**src/rtl/bert_pkg.sv**
```systemverilog
// Shared definitions for the BERT pattern generator and checker:
// PRBS7 taps, default seed, FSM state encoding and injection counter width.
package bert_pkg;

    // PRBS7 polynomial x^7 + x^6 + 1: feedback from state bits 6 and 5
    localparam int unsigned PRBS7_TAP_A = 6;
    localparam int unsigned PRBS7_TAP_B = 5;

    // Replaces an all-zero seed, which would lock the LFSR at zero
    localparam logic [6:0] PRBS7_SEED_DEFAULT = 7'h7F;

    localparam int unsigned INJ_CNT_W = 16;

    typedef enum logic [1:0] {
        ST_IDLE = 2'd0,
        ST_SEED = 2'd1,
        ST_RUN  = 2'd2,
        ST_DONE = 2'd3
    } gen_state_t;

    // Number of set bits in an 8-bit mask
    function automatic logic [3:0] popcount8(input logic [7:0] v);
        logic [3:0] c;
        c = '0;
        for (int unsigned i = 0; i < 8; i++) begin
            c = c + {3'b000, v[i]};
        end
        return c;
    endfunction

endpackage

```
**src/rtl/prbs7_step8.sv**
```systemverilog
// Combinational PRBS7 stepper: advances the LFSR eight steps and returns
// the produced bits as one word, earliest bit in the MSB.
module prbs7_step8
    import bert_pkg::*;
(
    input  logic [6:0] i_state,
    output logic [6:0] o_state,
    output logic [7:0] o_word
);

    logic [6:0] w_s;
    logic       w_b;

    // Eight unrolled LFSR steps; each feedback bit is shifted into the word
    always_comb begin
        w_s    = i_state;
        w_b    = 1'b0;
        o_word = '0;
        for (int unsigned i = 0; i < 8; i++) begin
            w_b    = w_s[PRBS7_TAP_A] ^ w_s[PRBS7_TAP_B];
            w_s    = {w_s[5:0], w_b};
            o_word = {o_word[6:0], w_b};
        end
        o_state = w_s;
    end

endmodule

```
**src/rtl/prbs_pattern_gen.sv**
```systemverilog
// PRBS7 byte-stream source with valid/ready output for the BERT link.
// Optional error injection is built only when PRBS_GEN_ERR_INJ_EN is defined;
// otherwise inj_req/inj_mask are ignored and out_inj/inj_count read zero.
module prbs_pattern_gen
    import bert_pkg::*;
#(
    parameter int unsigned DATA_W  = 8,
    parameter int unsigned BURST_W = 16
) (
    input  logic                 clk,
    input  logic                 rst_n,
    input  logic                 start,
    input  logic                 stop,
    input  logic [6:0]           seed,
    input  logic [BURST_W-1:0]   burst_len,
    input  logic                 inj_req,
    input  logic [DATA_W-1:0]    inj_mask,
    output logic [DATA_W-1:0]    out_data,
    output logic                 out_valid,
    input  logic                 out_ready,
    output logic                 out_inj,
    output logic                 busy,
    output logic                 done,
    output logic [BURST_W-1:0]   word_count,
    output logic [INJ_CNT_W-1:0] inj_count
);

    gen_state_t         r_state;
    gen_state_t         w_state_next;
    logic [6:0]         r_lfsr;
    logic [DATA_W-1:0]  r_data;
    logic               r_valid;
    logic               r_stop;
    logic [BURST_W-1:0] r_word_cnt;

    logic [6:0]         w_seed_eff;
    logic [6:0]         w_step_in;
    logic [6:0]         w_step_out;
    logic [7:0]         w_word;
    logic [DATA_W-1:0]  w_word_out;
    logic [BURST_W-1:0] w_cnt_inc;
    logic               w_acc;
    logic               w_last;
    logic               w_stop_seen;
    logic               w_load;
    logic               w_finish;

    assign w_seed_eff  = (seed == '0) ? PRBS7_SEED_DEFAULT : seed;
    // r_lfsr holds the state following the presented word, so the next word
    // is always ready combinationally; SEED bypasses it with the fresh seed.
    assign w_step_in   = (r_state == ST_SEED) ? w_seed_eff : r_lfsr;
    assign w_acc       = r_valid & out_ready;
    assign w_cnt_inc   = r_word_cnt + BURST_W'(1);
    assign w_last      = (burst_len != '0) && (w_cnt_inc == burst_len);
    assign w_stop_seen = r_stop | stop;

    prbs7_step8 u_step (
        .i_state (w_step_in),
        .o_state (w_step_out),
        .o_word  (w_word)
    );

    // State register
    always_ff @(posedge clk or negedge rst_n) begin
        if (!rst_n) r_state <= ST_IDLE;
        else        r_state <= w_state_next;
    end

    // Next state plus word-load / stream-finish strobes
    always_comb begin
        w_state_next = r_state;
        w_load       = 1'b0;
        w_finish     = 1'b0;
        case (r_state)
            ST_IDLE: if (start) w_state_next = ST_SEED;
            ST_SEED: begin
                w_load       = 1'b1;
                w_state_next = ST_RUN;
            end
            ST_RUN: begin
                if (w_acc) begin
                    if (w_last) begin
                        w_state_next = ST_DONE;
                        w_finish     = 1'b1;
                    end else if (w_stop_seen) begin
                        w_state_next = ST_IDLE;
                        w_finish     = 1'b1;
                    end else begin
                        w_load = 1'b1;
                    end
                end else if (w_stop_seen && !r_valid) begin
                    w_state_next = ST_IDLE;
                end
            end
            ST_DONE: w_state_next = ST_IDLE;
            default: w_state_next = ST_IDLE;
        endcase
    end

    // Datapath: LFSR advance, output word, valid flag, word counter, stop latch
    always_ff @(posedge clk or negedge rst_n) begin
        if (!rst_n) begin
            r_lfsr     <= PRBS7_SEED_DEFAULT;
            r_data     <= '0;
            r_valid    <= 1'b0;
            r_word_cnt <= '0;
            r_stop     <= 1'b0;
        end else begin
            if (w_load) begin
                r_lfsr  <= w_step_out;
                r_data  <= w_word_out;
                r_valid <= 1'b1;
            end else if (w_finish) begin
                r_valid <= 1'b0;
            end

            if (r_state == ST_SEED) r_word_cnt <= '0;
            else if (w_acc)         r_word_cnt <= w_cnt_inc;

            if ((r_state == ST_SEED || r_state == ST_RUN) && w_state_next != ST_IDLE
                && w_state_next != ST_DONE)
                r_stop <= w_stop_seen;
            else
                r_stop <= 1'b0;
        end
    end

`ifdef PRBS_GEN_ERR_INJ_EN
    logic [DATA_W-1:0]    r_inj_pend;
    logic [DATA_W-1:0]    r_cur_mask;
    logic [INJ_CNT_W-1:0] r_inj_cnt;
    logic [DATA_W-1:0]    w_mask_eff;
    logic [INJ_CNT_W:0]   w_inj_sum;
    logic                 w_inj_window;

    assign w_inj_window = (r_state == ST_SEED) || (r_state == ST_RUN);
    // A request arriving in the same cycle as a load still reaches that word
    assign w_mask_eff   = r_inj_pend | ((inj_req && w_inj_window) ? inj_mask : '0);
    assign w_inj_sum    = {1'b0, r_inj_cnt} + (INJ_CNT_W + 1)'(popcount8(r_cur_mask));
    assign w_word_out   = w_word ^ w_mask_eff;
    assign out_inj      = |r_cur_mask;
    assign inj_count    = r_inj_cnt;

    // Pending mask collects requests until the next fresh word; count flips on acceptance
    always_ff @(posedge clk or negedge rst_n) begin
        if (!rst_n) begin
            r_inj_pend <= '0;
            r_cur_mask <= '0;
            r_inj_cnt  <= '0;
        end else begin
            if (!w_inj_window || w_load) r_inj_pend <= '0;
            else                         r_inj_pend <= w_mask_eff;

            if (w_load)        r_cur_mask <= w_mask_eff;
            else if (w_finish) r_cur_mask <= '0;

            if (r_state == ST_SEED)
                r_inj_cnt <= '0;
            else if (w_acc && r_cur_mask != '0)
                r_inj_cnt <= w_inj_sum[INJ_CNT_W] ? '1 : w_inj_sum[INJ_CNT_W-1:0];
        end
    end
`else
    logic w_unused_inj;

    assign w_unused_inj = ^{inj_req, inj_mask};
    assign w_word_out   = w_word;
    assign out_inj      = 1'b0;
    assign inj_count    = '0;
`endif

    assign out_data   = r_data;
    assign out_valid  = r_valid;
    assign busy       = (r_state != ST_IDLE);
    assign done       = (r_state == ST_DONE);
    assign word_count = r_word_cnt;

endmodule

```
**config.mk**
```make
export PLATFORM = asap7
export DESIGN_NAME = prbs_pattern_gen
export DESIGN_NICKNAME = d
export VERILOG_FILES = /design/src/rtl/bert_pkg.sv /design/src/rtl/prbs7_step8.sv /design/src/rtl/prbs_pattern_gen.sv
export SDC_FILE = /design/constraint.sdc
export NUM_CORES = 1
export LEC_CHECK = 0
export ABC_AREA = 1
export BUFFER_PORTS_ARGS = -buffer_cell BUFx2_ASAP7_75t_R
export CORE_ASPECT_RATIO = 0.75
export CORE_MARGIN = 1.2
export CORE_UTILIZATION = 60
export CORNER = BC
export CTS_CLUSTER_SIZE = 14
export DETAILED_ROUTE_END_ITERATION = 8
export PLACE_DENSITY_LB_ADDON = 0.05
export SLEW_MARGIN = 10
export SYNTH_ARGS = -nofsm -noshare
export SYNTH_HDL_FRONTEND = slang
export SYNTH_SLANG_ARGS = --single-unit
```
**constraint.sdc**
```tcl
# times in ps, capacitances in fF
create_clock -name clk -period 649 [get_ports clk]
set_input_delay 32.45 -clock clk [delete_from_list [all_inputs] [get_ports clk]]
set_output_delay 32.45 -clock clk [all_outputs]
set_load 2 [all_outputs]
```
==> results.md, run 1 <==
* Outcome: complete, no violations
* Routed WL at around 950 µm
* GRT overflow at 0
* First-pass GRT wire length at 1.53 mm
* Worst-path maximum fanout at 24
* Die height at about 10 µm
* H-tree depth at 2
* WL M3 at roughly 430 µm
* Gp weighted congestion at around 0.57
* Layout Cells excl Fill at about 530
* Std cell rows at 27
* Critical Path RT at roughly 680 ps
* DRT iter0 DRCs at 35
* WL M4 at between 100 and 150 µm
* Synth top area share at 0.280
* Place WS at between 200 and 250 ps
* WP data arrival at between 400 and 500 ps
* Final net count at between 500 and 600
* Post-synthesis sequential area ratio at 0.280
* Worst-Margin Slew at around 210 ps
* Crit path time final at ~420 ps
* Setup bufs post-CTS at 0
* Most frequent cell after synthesis: INVx1
* Unrepaired setup endpoints after global routing: no
* Syn Area/Cell at approximately 0.12 µm²
* Post-Synthesis Cell Area at around 47 µm²
* Startpoint types: register
* Ant diodes at 0
* Cts repair resizes at 0
* Period utilization at 0.651
* LEAKAGE at 26.2 nW
* Top cells by count, synth: INVx1 (70), NOR2x1 (53), NAND2x1 (45)
* TritonCTS clock tree: built
* Crit path kind: register to register
* Fin. Hold Viols at 0
* Dpl hpwl at 786 µm
* Root cell of the clock tree: BUFx2
* VDD IR max at ~2.7 mV
* Setup violations, final at 0
* Largest net degree at the start of global routing at 36
* Power per cell area at 7250 nW/µm²
* Ys async rst share at 1.00
* Max-slew violations at 0
* Initial Utilization at 0.637
* Synth area leader: DFFASRHQNx1
* Gate Count Post-Synth at 388
* Fraction of layout cells with a size suffix above 1 at 0.203
* Worst setup margin at approximately 230 ps
* Worst hold path type: input pin to asynchronous set/reset pin
* CTS clk-pin slew, worst paths at around 28 ps
* Number of global-route vias before repair at between 3,000 and 4,000
* Setup TNS at 0 ps
* GR Util All Layers at 0.0921
* Avg WL per Cell at roughly 1.8 µm
* Post-synth cell types at 27
* F_max at 2.37 GHz
* Antenna Nets Post-Route at 0
* Worst relative slew slack at 0.352
* Die area at approximately 130 µm²
* IO Port Bufs at 54
* Core area at roughly 74 µm²
* Clock skew at ~3.6 ps
* Yosys warning count at 1
* Clock buffer depth at 2
* Max-Cap Viols at 0
* Top FF cell, synth: DFFASRHQNx1
* Placed Cells at 520
* Die width at roughly 13 µm
* IO Count at between 80 and 90
* Cts hold-fix bufs at 0
* M2 Wirelength at ~370 µm
* Synth area leaders: DFFASRHQNx1 (28%), NOR2x1 (9.8%), OAI21x1 (8.9%)
* #FFs+latches synth at 35
* Vias at roughly 3,500
* Skew-Pair Late Insertion Delay at roughly 40 ps
* First-pass iteration count of the detailed router at 5
* # DRC at 0
* Via/cell ratio at about 6.6
* Area grow syn2layout at 12.9%
* Crit end category: register
* CTS Buf Count at 5
* Sink Count at 35
-- final timing paths --
| path | from | endpoint | slack [ps] | cells past startpoint |
|---|---|---|---|---|
| worst max register to register | word_count[0] | out_data[6] | 227 | 13 |
| min in group clk | start | r_state[0] | 14 | 4 |
| max in group asynchronous | rst_n | r_lfsr[0] | 583 | 1 |
| worst min register to register | r_lfsr[6] | r_lfsr[6] | 38 | 1 |
| worst max-delay path | word_count[0] | out_data[6] | 227 | 13 |
| worst min-delay path | rst_n | out_data[6] | 8 | 1 |
-- flip-flops by register name (all words and copies together) (netlist names) --
register / cells
r_lfsr: 7
word_count: 16
r_state: 2
out_valid: 1
out_data: 8
r_stop: 1
-- routing by layer --
| layer | part of all wire | global-route usage | vias to the layer above |
|---|---|---|---|
| M3 | 0.45 | 0.173 | 230 |
| M2 | 0.39 | 0.225 | 1861 |
| M6 | 0.0021 | 0 | 0 |
| M1 | - | - | 1335 |
| M5 | 0.045 | 0.0261 | 3 |
| M7 | 0 | 0 | - |
| M4 | 0.11 | 0.0254 | 46 |
-- power breakdown --
part | total [mW] | switching, mW | internal, mW
sequential | 0.123 | 0.0253 | 0.0980
clock | 0.0541 | 0.0312 | 0.0229
combinational | 0.210 | 0.116 | 0.0941
total | 0.388 | 0.173 | 0.215
-- critical path, cell delays in order, from the launching register on --
cell and delay [ps]:
DFFASRHQNx1 72, NOR2x2 29, NAND2x2 25, NOR2x2 32, NAND2x2 22, NOR2x2 17, NAND2x1 14, AOI21x1 9
NOR2x1 10, NOR3x1 16, NAND2x1 17, AO21x1 91, NAND2x1 28, OAI21x1 11
-- final cells by class --
class                           instances  area [µm²]
Sequential cell                        35        13.3
Timing Repair Buffer                   54        3.94
Inverter                               72        3.18
Clock inverter                          2       0.175
Tap cell                               54        1.57
Tie cell                               52        2.27
Fill cell                             464        20.9
Clock buffer                            6       0.598
Multi-Input combinational cell        253        28.5
-- logic make-up (layout without fill, tap and decap cells) --
logic type             after synthesis  in the layout  share of synthesized area
AO/OA/AOI/OAI                       89             89                      0.218
XOR/XNOR                            20             20                     0.0677
buffers and inverters               98            134                      0.117
flip-flops                          35             35                      0.280
other                                2             52                    0.00185
AND/OR/NAND/NOR                    144            144                      0.316
-- cells in the final DEF, fill, tap and decap left out --
master / instances
NOR2x1: 53
TIEHIx1: 35
AO21x1: 9
INVx1: 70
NAND3x1: 13
DFFASRHQNx1: 35
AOI21x1: 24
XOR2x2: 15
NAND2x2: 6
BUFx12: 1
TIELOx1: 17
BUFx2: 59
AND3x1: 8
OAI21x1: 36
NAND2x1: 45
AND2x2: 1
NOR3x1: 10
XNOR2x2: 5
AOI211x1: 1
INVx2: 2
AO32x1: 8
INVx4: 2
OR4x1: 3
NOR2x2: 5
AO22x1: 11
-- through the flow --
stage | hold WS [ps] | utilization | power [mW] | area, µm²
global route | 9.05 | 0.719 | 0.404 | 53.5
floorplan | 6.66 | - | 0.311 | 49.6
detailed placement | 38.2 | 0.709 | 0.336 | 52.7
global placement | 37.5 | 0.709 | 0.333 | 52.7
CTS | 11.4 | 0.719 | 0.389 | 53.5
finish | 7.71 | 0.719 | 0.388 | 53.5
No activity file was read; power rests on OpenSTA's default activity.
==> run 2, diff against run 1 <==
Settings changed: ABC_AREA 1 to 0, CORE_UTILIZATION 60 to 56.
Clock period 649 ps to 400 ps, I/O delays scaled along.
==> run 2 against run 1 <==
Wire length is 7.9% higher. Non-clock buffer count rose by 8. Sequential power increased by 66%. Die area is 4.8% higher. Worst setup slack worse by 180 ps. Via count increased by 9.0%. Clock power up 70%. Cell area fell by 1.6%. Clock skew rose by 0.71 ps. Sequential share of layout area up 0.40 points. Critical path type unchanged.
==> results.md, run 2 <==
* Outcome: complete, no violations (unchanged)
* Initial Utilization at 0.593 (was 0.637)
* Die width at 13.0 µm (was 12.7 µm)
* Antenna Nets Post-Route at 0 (unchanged)
* Sink Count at 35 (unchanged)
* IO Port Bufs at 54 (unchanged)
* Post-Synthesis Cell Area at 46.9 µm² (was 47.4 µm²)
* Power per cell area at 12,800 nW/µm² (was 7250 nW/µm²)
* Top FF cell, synth: DFFASRHQNx1 (unchanged)
* WP data arrival at 382 ps (was 448 ps)
* Startpoint types: register (unchanged)
* Routed WL at 1.03 mm (was 950 µm)
* Avg WL per Cell at 2.01 µm (was 1.80 µm)
* # DRC at 0 (unchanged)
* Worst-Margin Slew at 132 ps (was 207 ps)
* WL M4 at 134 µm (was 102 µm)
* Synth top area share at 0.283 (was 0.280)
* M2 Wirelength at 406 µm (was 369 µm)
* Worst hold path type: input pin to register (was input pin to asynchronous set/reset pin)
* Post-synth cell types at 37 (was 27)
* Crit path kind: register to register (unchanged)
* Core area at 79.2 µm² (was 74.4 µm²)
* TritonCTS clock tree: built (unchanged)
* Max FFs per register at 16 (unchanged)
* Setup violations, final at 0 (unchanged)
* Fraction of layout cells with a size suffix above 1 at 0.371 (was 0.203)
* GR Util All Layers at 0.0919 (was 0.0921)
* Die area at 134 µm² (was 128 µm²)
* Gp weighted congestion at 0.596 (was 0.575)
* Area grow syn2layout at 12.2% (was 12.9%)
* Clock skew at 4.30 ps (was 3.59 ps)
* H-tree depth at 2 (unchanged)
* Via/cell ratio at 7.41 (was 6.58)
* Crit path time final at 355 ps (was 422 ps)
* Root cell of the clock tree: BUFx2 (unchanged)
* Clock buffer depth at 2 (unchanged)
* LEAKAGE at 27.2 nW (was 26.2 nW)
* Synth area leaders: DFFASRHQNx1 (28%), AO221x1 (6.5%), OA21x2 (6.3%) (was DFFASRHQNx1 (28%), NOR2x1 (9.8%), OAI21x1 (8.9%))
* Crit end category: register (unchanged)
* Fillers at 490 (was 464)
* Yosys warning count at 1 (unchanged)
* Worst relative slew slack at 0.586 (was 0.352)
* Setup bufs post-CTS at 0 (unchanged)
* Hold_ws at 3.05 ps (was 7.71 ps)
* Unrepaired setup endpoints after global routing: no (unchanged)
* Synth area leader: DFFASRHQNx1 (unchanged)
* Gate Count Post-Synth at 378 (was 388)
* Most frequent cell after synthesis: INVx1 (unchanged)
* Commonest non-fill, non-tap cell in the layout: BUFx2 (was INVx1)
* Critical Path RT at 427 ps (was 675 ps)
* Die height at 10.3 µm (was 10.1 µm)
* Commonest non-fill, non-tap cells in the layout: BUFx2 (63), INVx1 (49), DFFASRHQNx1 (35), TIEHIx1 (35), OA21x2 (29) (was INVx1 (70), BUFx2 (59), NOR2x1 (53))
* Syn Area/Cell at 0.124 µm² (was 0.122 µm²)
* F_max at 2.82 GHz (was 2.37 GHz)
* Fin. Hold Viols at 0 (unchanged)
* VDD IR max at 6.53 mV (was 2.66 mV)
* Period utilization at 0.888 (was 0.651)
* Cts repair resizes at 0 (unchanged)
* Setup TNS at 0 ps (unchanged)
* WL M3 at 449 µm (was 432 µm)
* CTS Buf Count at 5 (unchanged)
* Ys async rst share at 1.00 (unchanged)
* Std cell rows at 28 (was 27)
* CTS clk-pin slew, worst paths at 26 ps (was 28 ps)
* DRT iter0 DRCs at 137 (was 35)
* Max-slew violations at 0 (unchanged)
* Dpl hpwl at 794 µm (was 786 µm)
* Skew-Pair Late Insertion Delay at 39 ps (was 40 ps)
* Final net count at 491 (was 510)
* Vias at 3,788 (was 3,475)
* Largest net degree at the start of global routing at 36 (unchanged)
* Number of global-route vias before repair at 3,421 (was 3,318)
* First-pass iteration count of the detailed router at 4 (was 5)
* #FFs+latches synth at 35 (unchanged)
* GRT overflow at 0 (unchanged)
* IO Count at 81 (unchanged)
* Post-synthesis sequential area ratio at 0.283 (was 0.280)
* Ant diodes at 0 (unchanged)
* Max-Cap Viols at 0 (unchanged)
* Top cells by count, synth: INVx1 (49), BUFx2 (35), DFFASRHQNx1 (35) (was INVx1 (70), NOR2x1 (53), NAND2x1 (45))
* Worst-path maximum fanout at 16 (was 24)
* First-pass GRT wire length at 1.64 mm (was 1.53 mm)
==> run 2: routing by layer <==
metal	share of wire	GRT usage	vias to the layer above
M1	-	-	1414
M2	0.40	0.237	2041
M3	0.44	0.159	292
M4	0.13	0.0349	41
M5	0.033	0.0196	0
M6	0	0	0
M7	0	0	-
==> run 2: cells by family (layout without fill, tap and decap cells) <==
kind of cell              after synthesis  in the layout  share of synthesized area
buffers and inverters                  92            119                      0.121
xor gates and xnor gates               27             27                     0.0926
and+or+nand+nor                       106            106                      0.208
AOI/OAI and AO/OA                     116            116                      0.295
DFF                                    35             35                      0.283
other                                   2             52                    0.00186
==> run 2: stage by stage <==
| stage | utilization | area [µm²] | total power [mW] | setup slack (ps) | instances |
|---|---|---|---|---|---|
| floorplan | - | 49.1 | 0.534 | 81.2 | 428 |
| global placement | 0.651 | 51.5 | 0.580 | 51.1 | 499 |
| CTS | 0.664 | 52.6 | 0.675 | 46.4 | 510 |
| finish | 0.665 | 52.7 | 0.675 | 44.9 | 511 |
| global route | 0.665 | 52.7 | 0.700 | 34.6 | 511 |
| detailed placement | 0.651 | 51.5 | 0.584 | 49.8 | 499 |
==> run 2: worst max-delay path, stage by stage, from the launching register on <==
cell	delay [ps]
DFFASRHQNx1	66
OR4x1	47
OR3x1	47
NOR2x1	18
XOR2x2	24
OR4x1	26
OR5x1	38
AOI21x1	43
OA21x2	30
==> run 2: final timing paths <==
check                         startpoint             to  slack (ps)  depth (start not counted)
max reg2reg                word_count[1]      r_lfsr[1]          45                          8
max in group asynchronous          rst_n      r_lfsr[1]         334                          2
min in group asynchronous          rst_n  word_count[1]          10                          2
min reg2reg                       r_stop         r_stop          40                          1
max                        word_count[1]      r_lfsr[1]          45                          8
min                                start     r_state[0]           3                          4
==> run 2: what timing repair did <==
item                                    in CTS  in global routing
hold endpoints to repair                     3                  1
endpoints found under the setup margin       0                  0
hold buffers                                 3                  1
==> run 2: area by class of cell <==
class,instances,area [µm²],area share
inverter,49,2.14,0.0407
multi-input combinational,249,27.9,0.530
clock inverter,1,0.0729,0.00138
tie,52,2.27,0.0432
clock buffer,7,0.773,0.0147
timing repair buffer,62,4.58,0.0869
sequential,35,13.3,0.252
tap,56,1.63,0.0310
==> run 2: power breakdown <==
group / switching (mW) / leakage [nW] / internal, mW
logic: 0.176 / 22.7 / 0.203
clock network: 0.0458 / 0.647 / 0.0463
registers: 0.0392 / 3.88 / 0.164
total: 0.261 / 27.2 / 0.414
==> run 3, diff against run 2 <==
--- a/config.mk
+++ b/config.mk
@@ -11,3 +11,3 @@
 export CORE_MARGIN = 1.2
-export CORE_UTILIZATION = 56
+export CORE_UTILIZATION = 51
 export CORNER = BC
==> constraint.sdc (replaced) <==
# times in ps, capacitances in fF
create_clock -name clk -period 295 [get_ports clk]
set_input_delay 29.5 -clock clk [delete_from_list [all_inputs] [get_ports clk]]
set_output_delay 29.5 -clock clk [all_outputs]
set_load 2 [all_outputs]
==> run 3 against run 2 <==
The run now ends with setup timing unresolved. Count of clock-buffer cells in the layout unchanged. Cell area increased by 6.9%. Combinational power increased by 49%. Power increased by 43%. Wire length increased by 8.4%. Worst setup slack got worse by 47 ps. Die area increased by 7.7%. Hold slack got worse by 1.9 ps. Fmax increased by 19%. Clock power increased by 50%. Non-clock buffer count increased by 31. Flip-flop and latch count unchanged. Largest cell class unchanged. Largest power group unchanged.
==> results.md, run 3 (synthesis gave the netlist of run 2 again) <==
* Most used cell, CP: BUFx3 (was OR4x1)
* Worst-path maximum fanout at 7 (was 16)
* Commonest non-fill, non-tap cell in the layout: BUFx2 (unchanged)
* Worst-path cell chain: OR4x1 -> BUFx3 -> OR4x1 -> XNOR2x1 -> OR2x2 -> AO221x1 -> OR5x1 -> BUFx3 -> BUFx3 -> AO221x1 -> OA21x2 (was OR4x1 -> OR3x1 -> NOR2x1 -> XOR2x2 -> OR4x1 -> OR5x1 -> AOI21x1 -> OA21x2)
* Combinational power share at 0.587 (was 0.562)
* Startpoint types: register (unchanged)
* Unrepaired setup endpoints after global routing: yes (was no)
* Crit end category: register (unchanged)
* Hold depth at 3 (was 4)
* Failing checks: setup timing
* CP max-delay cell: DFFASRHQNx1 (unchanged)
* TritonCTS clock tree: built (unchanged)
* Max-Cap Viols at 0 (unchanged)
* GR Util All Layers at 0.0938 (was 0.0919)
* Worst stage delay on the critical path at 46 ps (was 66 ps)
* Psw at 0.365 mW (was 0.261 mW)
* GRT overflow at 0 (unchanged)
* RR Startpoint: word_count[5] (was word_count[1])
* IO Port Bufs at 54 (unchanged)
* Reg2Reg Capture Point: r_lfsr[6] (was r_lfsr[1])
* Antenna Nets Post-Route at 0 (unchanged)
* Std cell rows at 30 (was 28)
* Ant diodes at 0 (unchanged)
* Core area at 89.2 µm² (was 79.2 µm²)
* Crit path kind: register to register (unchanged)
* LEAKAGE at 32.7 nW (was 27.2 nW)
* Outcome: finished, violations left (was complete, no violations)
* Hold_ws at 1.18 ps (was 3.05 ps)
* Worst setup margin at -2.20 ps (was 44.9 ps)
* Sequential cell area at 13.3 µm² (unchanged)
* Die height at 10.7 µm (was 10.3 µm)
* Clock group share of total power at 0.143 (was 0.136)
* FF-to-FF path depth at 11 (was 8)
* Worst-Margin Slew at 133 ps (was 132 ps)
* Fin. Hold Viols at 0 (unchanged)
* Skew-Pair Late Insertion Delay at 42 ps (was 39 ps)
* Fraction of layout cells with a size suffix above 1 at 0.418 (was 0.371)
* H-tree depth at 2 (unchanged)
* Initial Utilization at 0.526 (was 0.593)
* Die area at 144 µm² (was 134 µm²)
* CTS clk-pin slew, worst paths at 17 ps (was 26 ps)
* Final net count at 522 (was 491)
* Sink Count at 35 (unchanged)
* Vias at 3,926 (was 3,788)
* DRT iter0 DRCs at 117 (was 137)
* Clock buffer depth at 2 (unchanged)
* First-pass GRT wire length at 1.74 mm (was 1.64 mm)
* Crit path time final at 297 ps (was 355 ps)
* F_max at 3.36 GHz (was 2.82 GHz)
* VDD IR max at 8.46 mV (was 6.53 mV)
* Fillers at 503 (was 490)
* Clock skew at 3.05 ps (was 4.30 ps)
* Critical Path RT at 333 ps (was 427 ps)
* Avg WL per Cell at 2.03 µm (was 2.01 µm)
* First-pass iteration count of the detailed router at 4 (unchanged)
* Max FFs per register at 16 (unchanged)
* Area grow syn2layout at 19.9% (was 12.2%)
* Hold endpoint: r_stop (was r_state[0])
* R2r setup slk at -2 ps (was 45 ps)
* Via/cell ratio at 7.19 (was 7.41)
* WP data arrival at 335 ps (was 382 ps)
* # DRC at 0 (unchanged)
* Sequential fraction of design power at 0.269 (was 0.302)
* Power per cell area at 17,100 nW/µm² (was 12,800 nW/µm²)
* IO Count at 81 (unchanged)
* Worst relative slew slack at 0.584 (was 0.586)
* Max-slew violations at 0 (unchanged)
* Routed WL at 1.11 mm (was 1.03 mm)
* Worst hold path type: input pin to register (unchanged)
* Setup violations, final at 7 (was 0)
* Number of global-route vias before repair at 3,627 (was 3,421)
* Dpl hpwl at 836 µm (was 794 µm)
* Multi-input gate area at 28.1 µm² (was 27.9 µm²)
* Placed Cells at 527 (was 499)
* Period utilization at 1.01 (was 0.888)
* Sw frac at 0.379 (was 0.387)
* Layout Cells excl Fill at 546 (was 511)
* Die width at 13.5 µm (was 13.0 µm)
* Largest net degree at the start of global routing at 36 (unchanged)
* Internal power at 0.598 mW (was 0.414 mW)
* Worst Hold Launch: stop (was start)
* Gp weighted congestion at 0.579 (was 0.596)
* Root cell of the clock tree: BUFx4 (was BUFx2)
* CTS Buf Count at 5 (unchanged)
* Commonest non-fill, non-tap cells in the layout: BUFx2 (56), INVx1 (49), DFFASRHQNx1 (35), TIEHIx1 (35), BUFx3 (32) (was BUFx2 (63), INVx1 (49), DFFASRHQNx1 (35), TIEHIx1 (35), OA21x2 (29))
run 3: cell count changes in the layout (fill, tap and decap cells not counted), sizes merged:
cell,before,now
BUF,69,100
run 3: worst max path at each step:
stage             endpoint  depth (start not counted)           from
2_1_floorplan  out_data[5]                         12  word_count[4]
3_3_place_gp   out_data[1]                         10  word_count[3]
3_5_place_dp     r_lfsr[1]                          9  word_count[1]
4_1_cts          r_lfsr[6]                          9  word_count[3]
5_1_grt         r_state[0]                         11  word_count[0]
6_report         r_lfsr[6]                         11  word_count[5]
run 3: per-layer routing:
layer  wire [µm]  vias up  global-route usage  part of all wire
M1             -     1475                   -                 -
M2           442     2124               0.236              0.40
M3           482      284               0.164              0.43
M4           145       43              0.0357              0.13
M5            40        0              0.0247             0.036
M6             0        0                   0                 0
M7             0        -                   0                 0
run 3: power by group through the flow:
stage	logic (mW)	clock network, mW	registers [mW]
floorplan	0.466	0	0.259
global placement	0.543	0	0.262
detailed placement	0.547	0	0.263
CTS	0.548	0.139	0.259
global route	0.591	0.146	0.262
finish	0.566	0.138	0.259
run 3: critical path: cells and delay by family (launching register included):
| family | cells | cell delay [ps] |
|---|---|---|
| DFF | 1 | 46 |
| buffers and inverters | 3 | 53 |
| and+or+nand+nor | 4 | 118 |
| xor gates and xnor gates | 1 | 17 |
| AOI/OAI and AO/OA | 3 | 56 |
run 3: repair_timing:
action | in CTS | in global routing
setup buffers | 0 | 9
gates resized for setup | 0 | 6
hold buffers | 1 | 0
endpoints found under the hold margin | 1 | 0
endpoints found under the setup margin | 0 | 16
run 3: metrics by stage:
stage	worst slack, ps	area [µm²]	util	TNS (ps)	total power [mW]
after floorplan	-15.4	49.3	-	-142	0.725
after global placement	6.26	54.0	0.605	0	0.805
after detailed placement	4.60	54.0	0.605	0	0.810
after CTS	1.91	55.0	0.616	0	0.946
after global routing	-8.95	56.3	0.631	-94.6	0.999
final	-2.20	56.3	0.631	-9.68	0.964
run 3: cell type report:
| type | instances | share of cell area |
|---|---|---|
| timing repair buffer | 93 | 0.139 |
| tie | 52 | 0.0404 |
| inverter | 49 | 0.0381 |
| tap | 60 | 0.0311 |
| clock inverter | 1 | 0.00155 |
| clock buffer | 7 | 0.0153 |
| multi-input combinational | 249 | 0.498 |
| sequential | 35 | 0.236 |
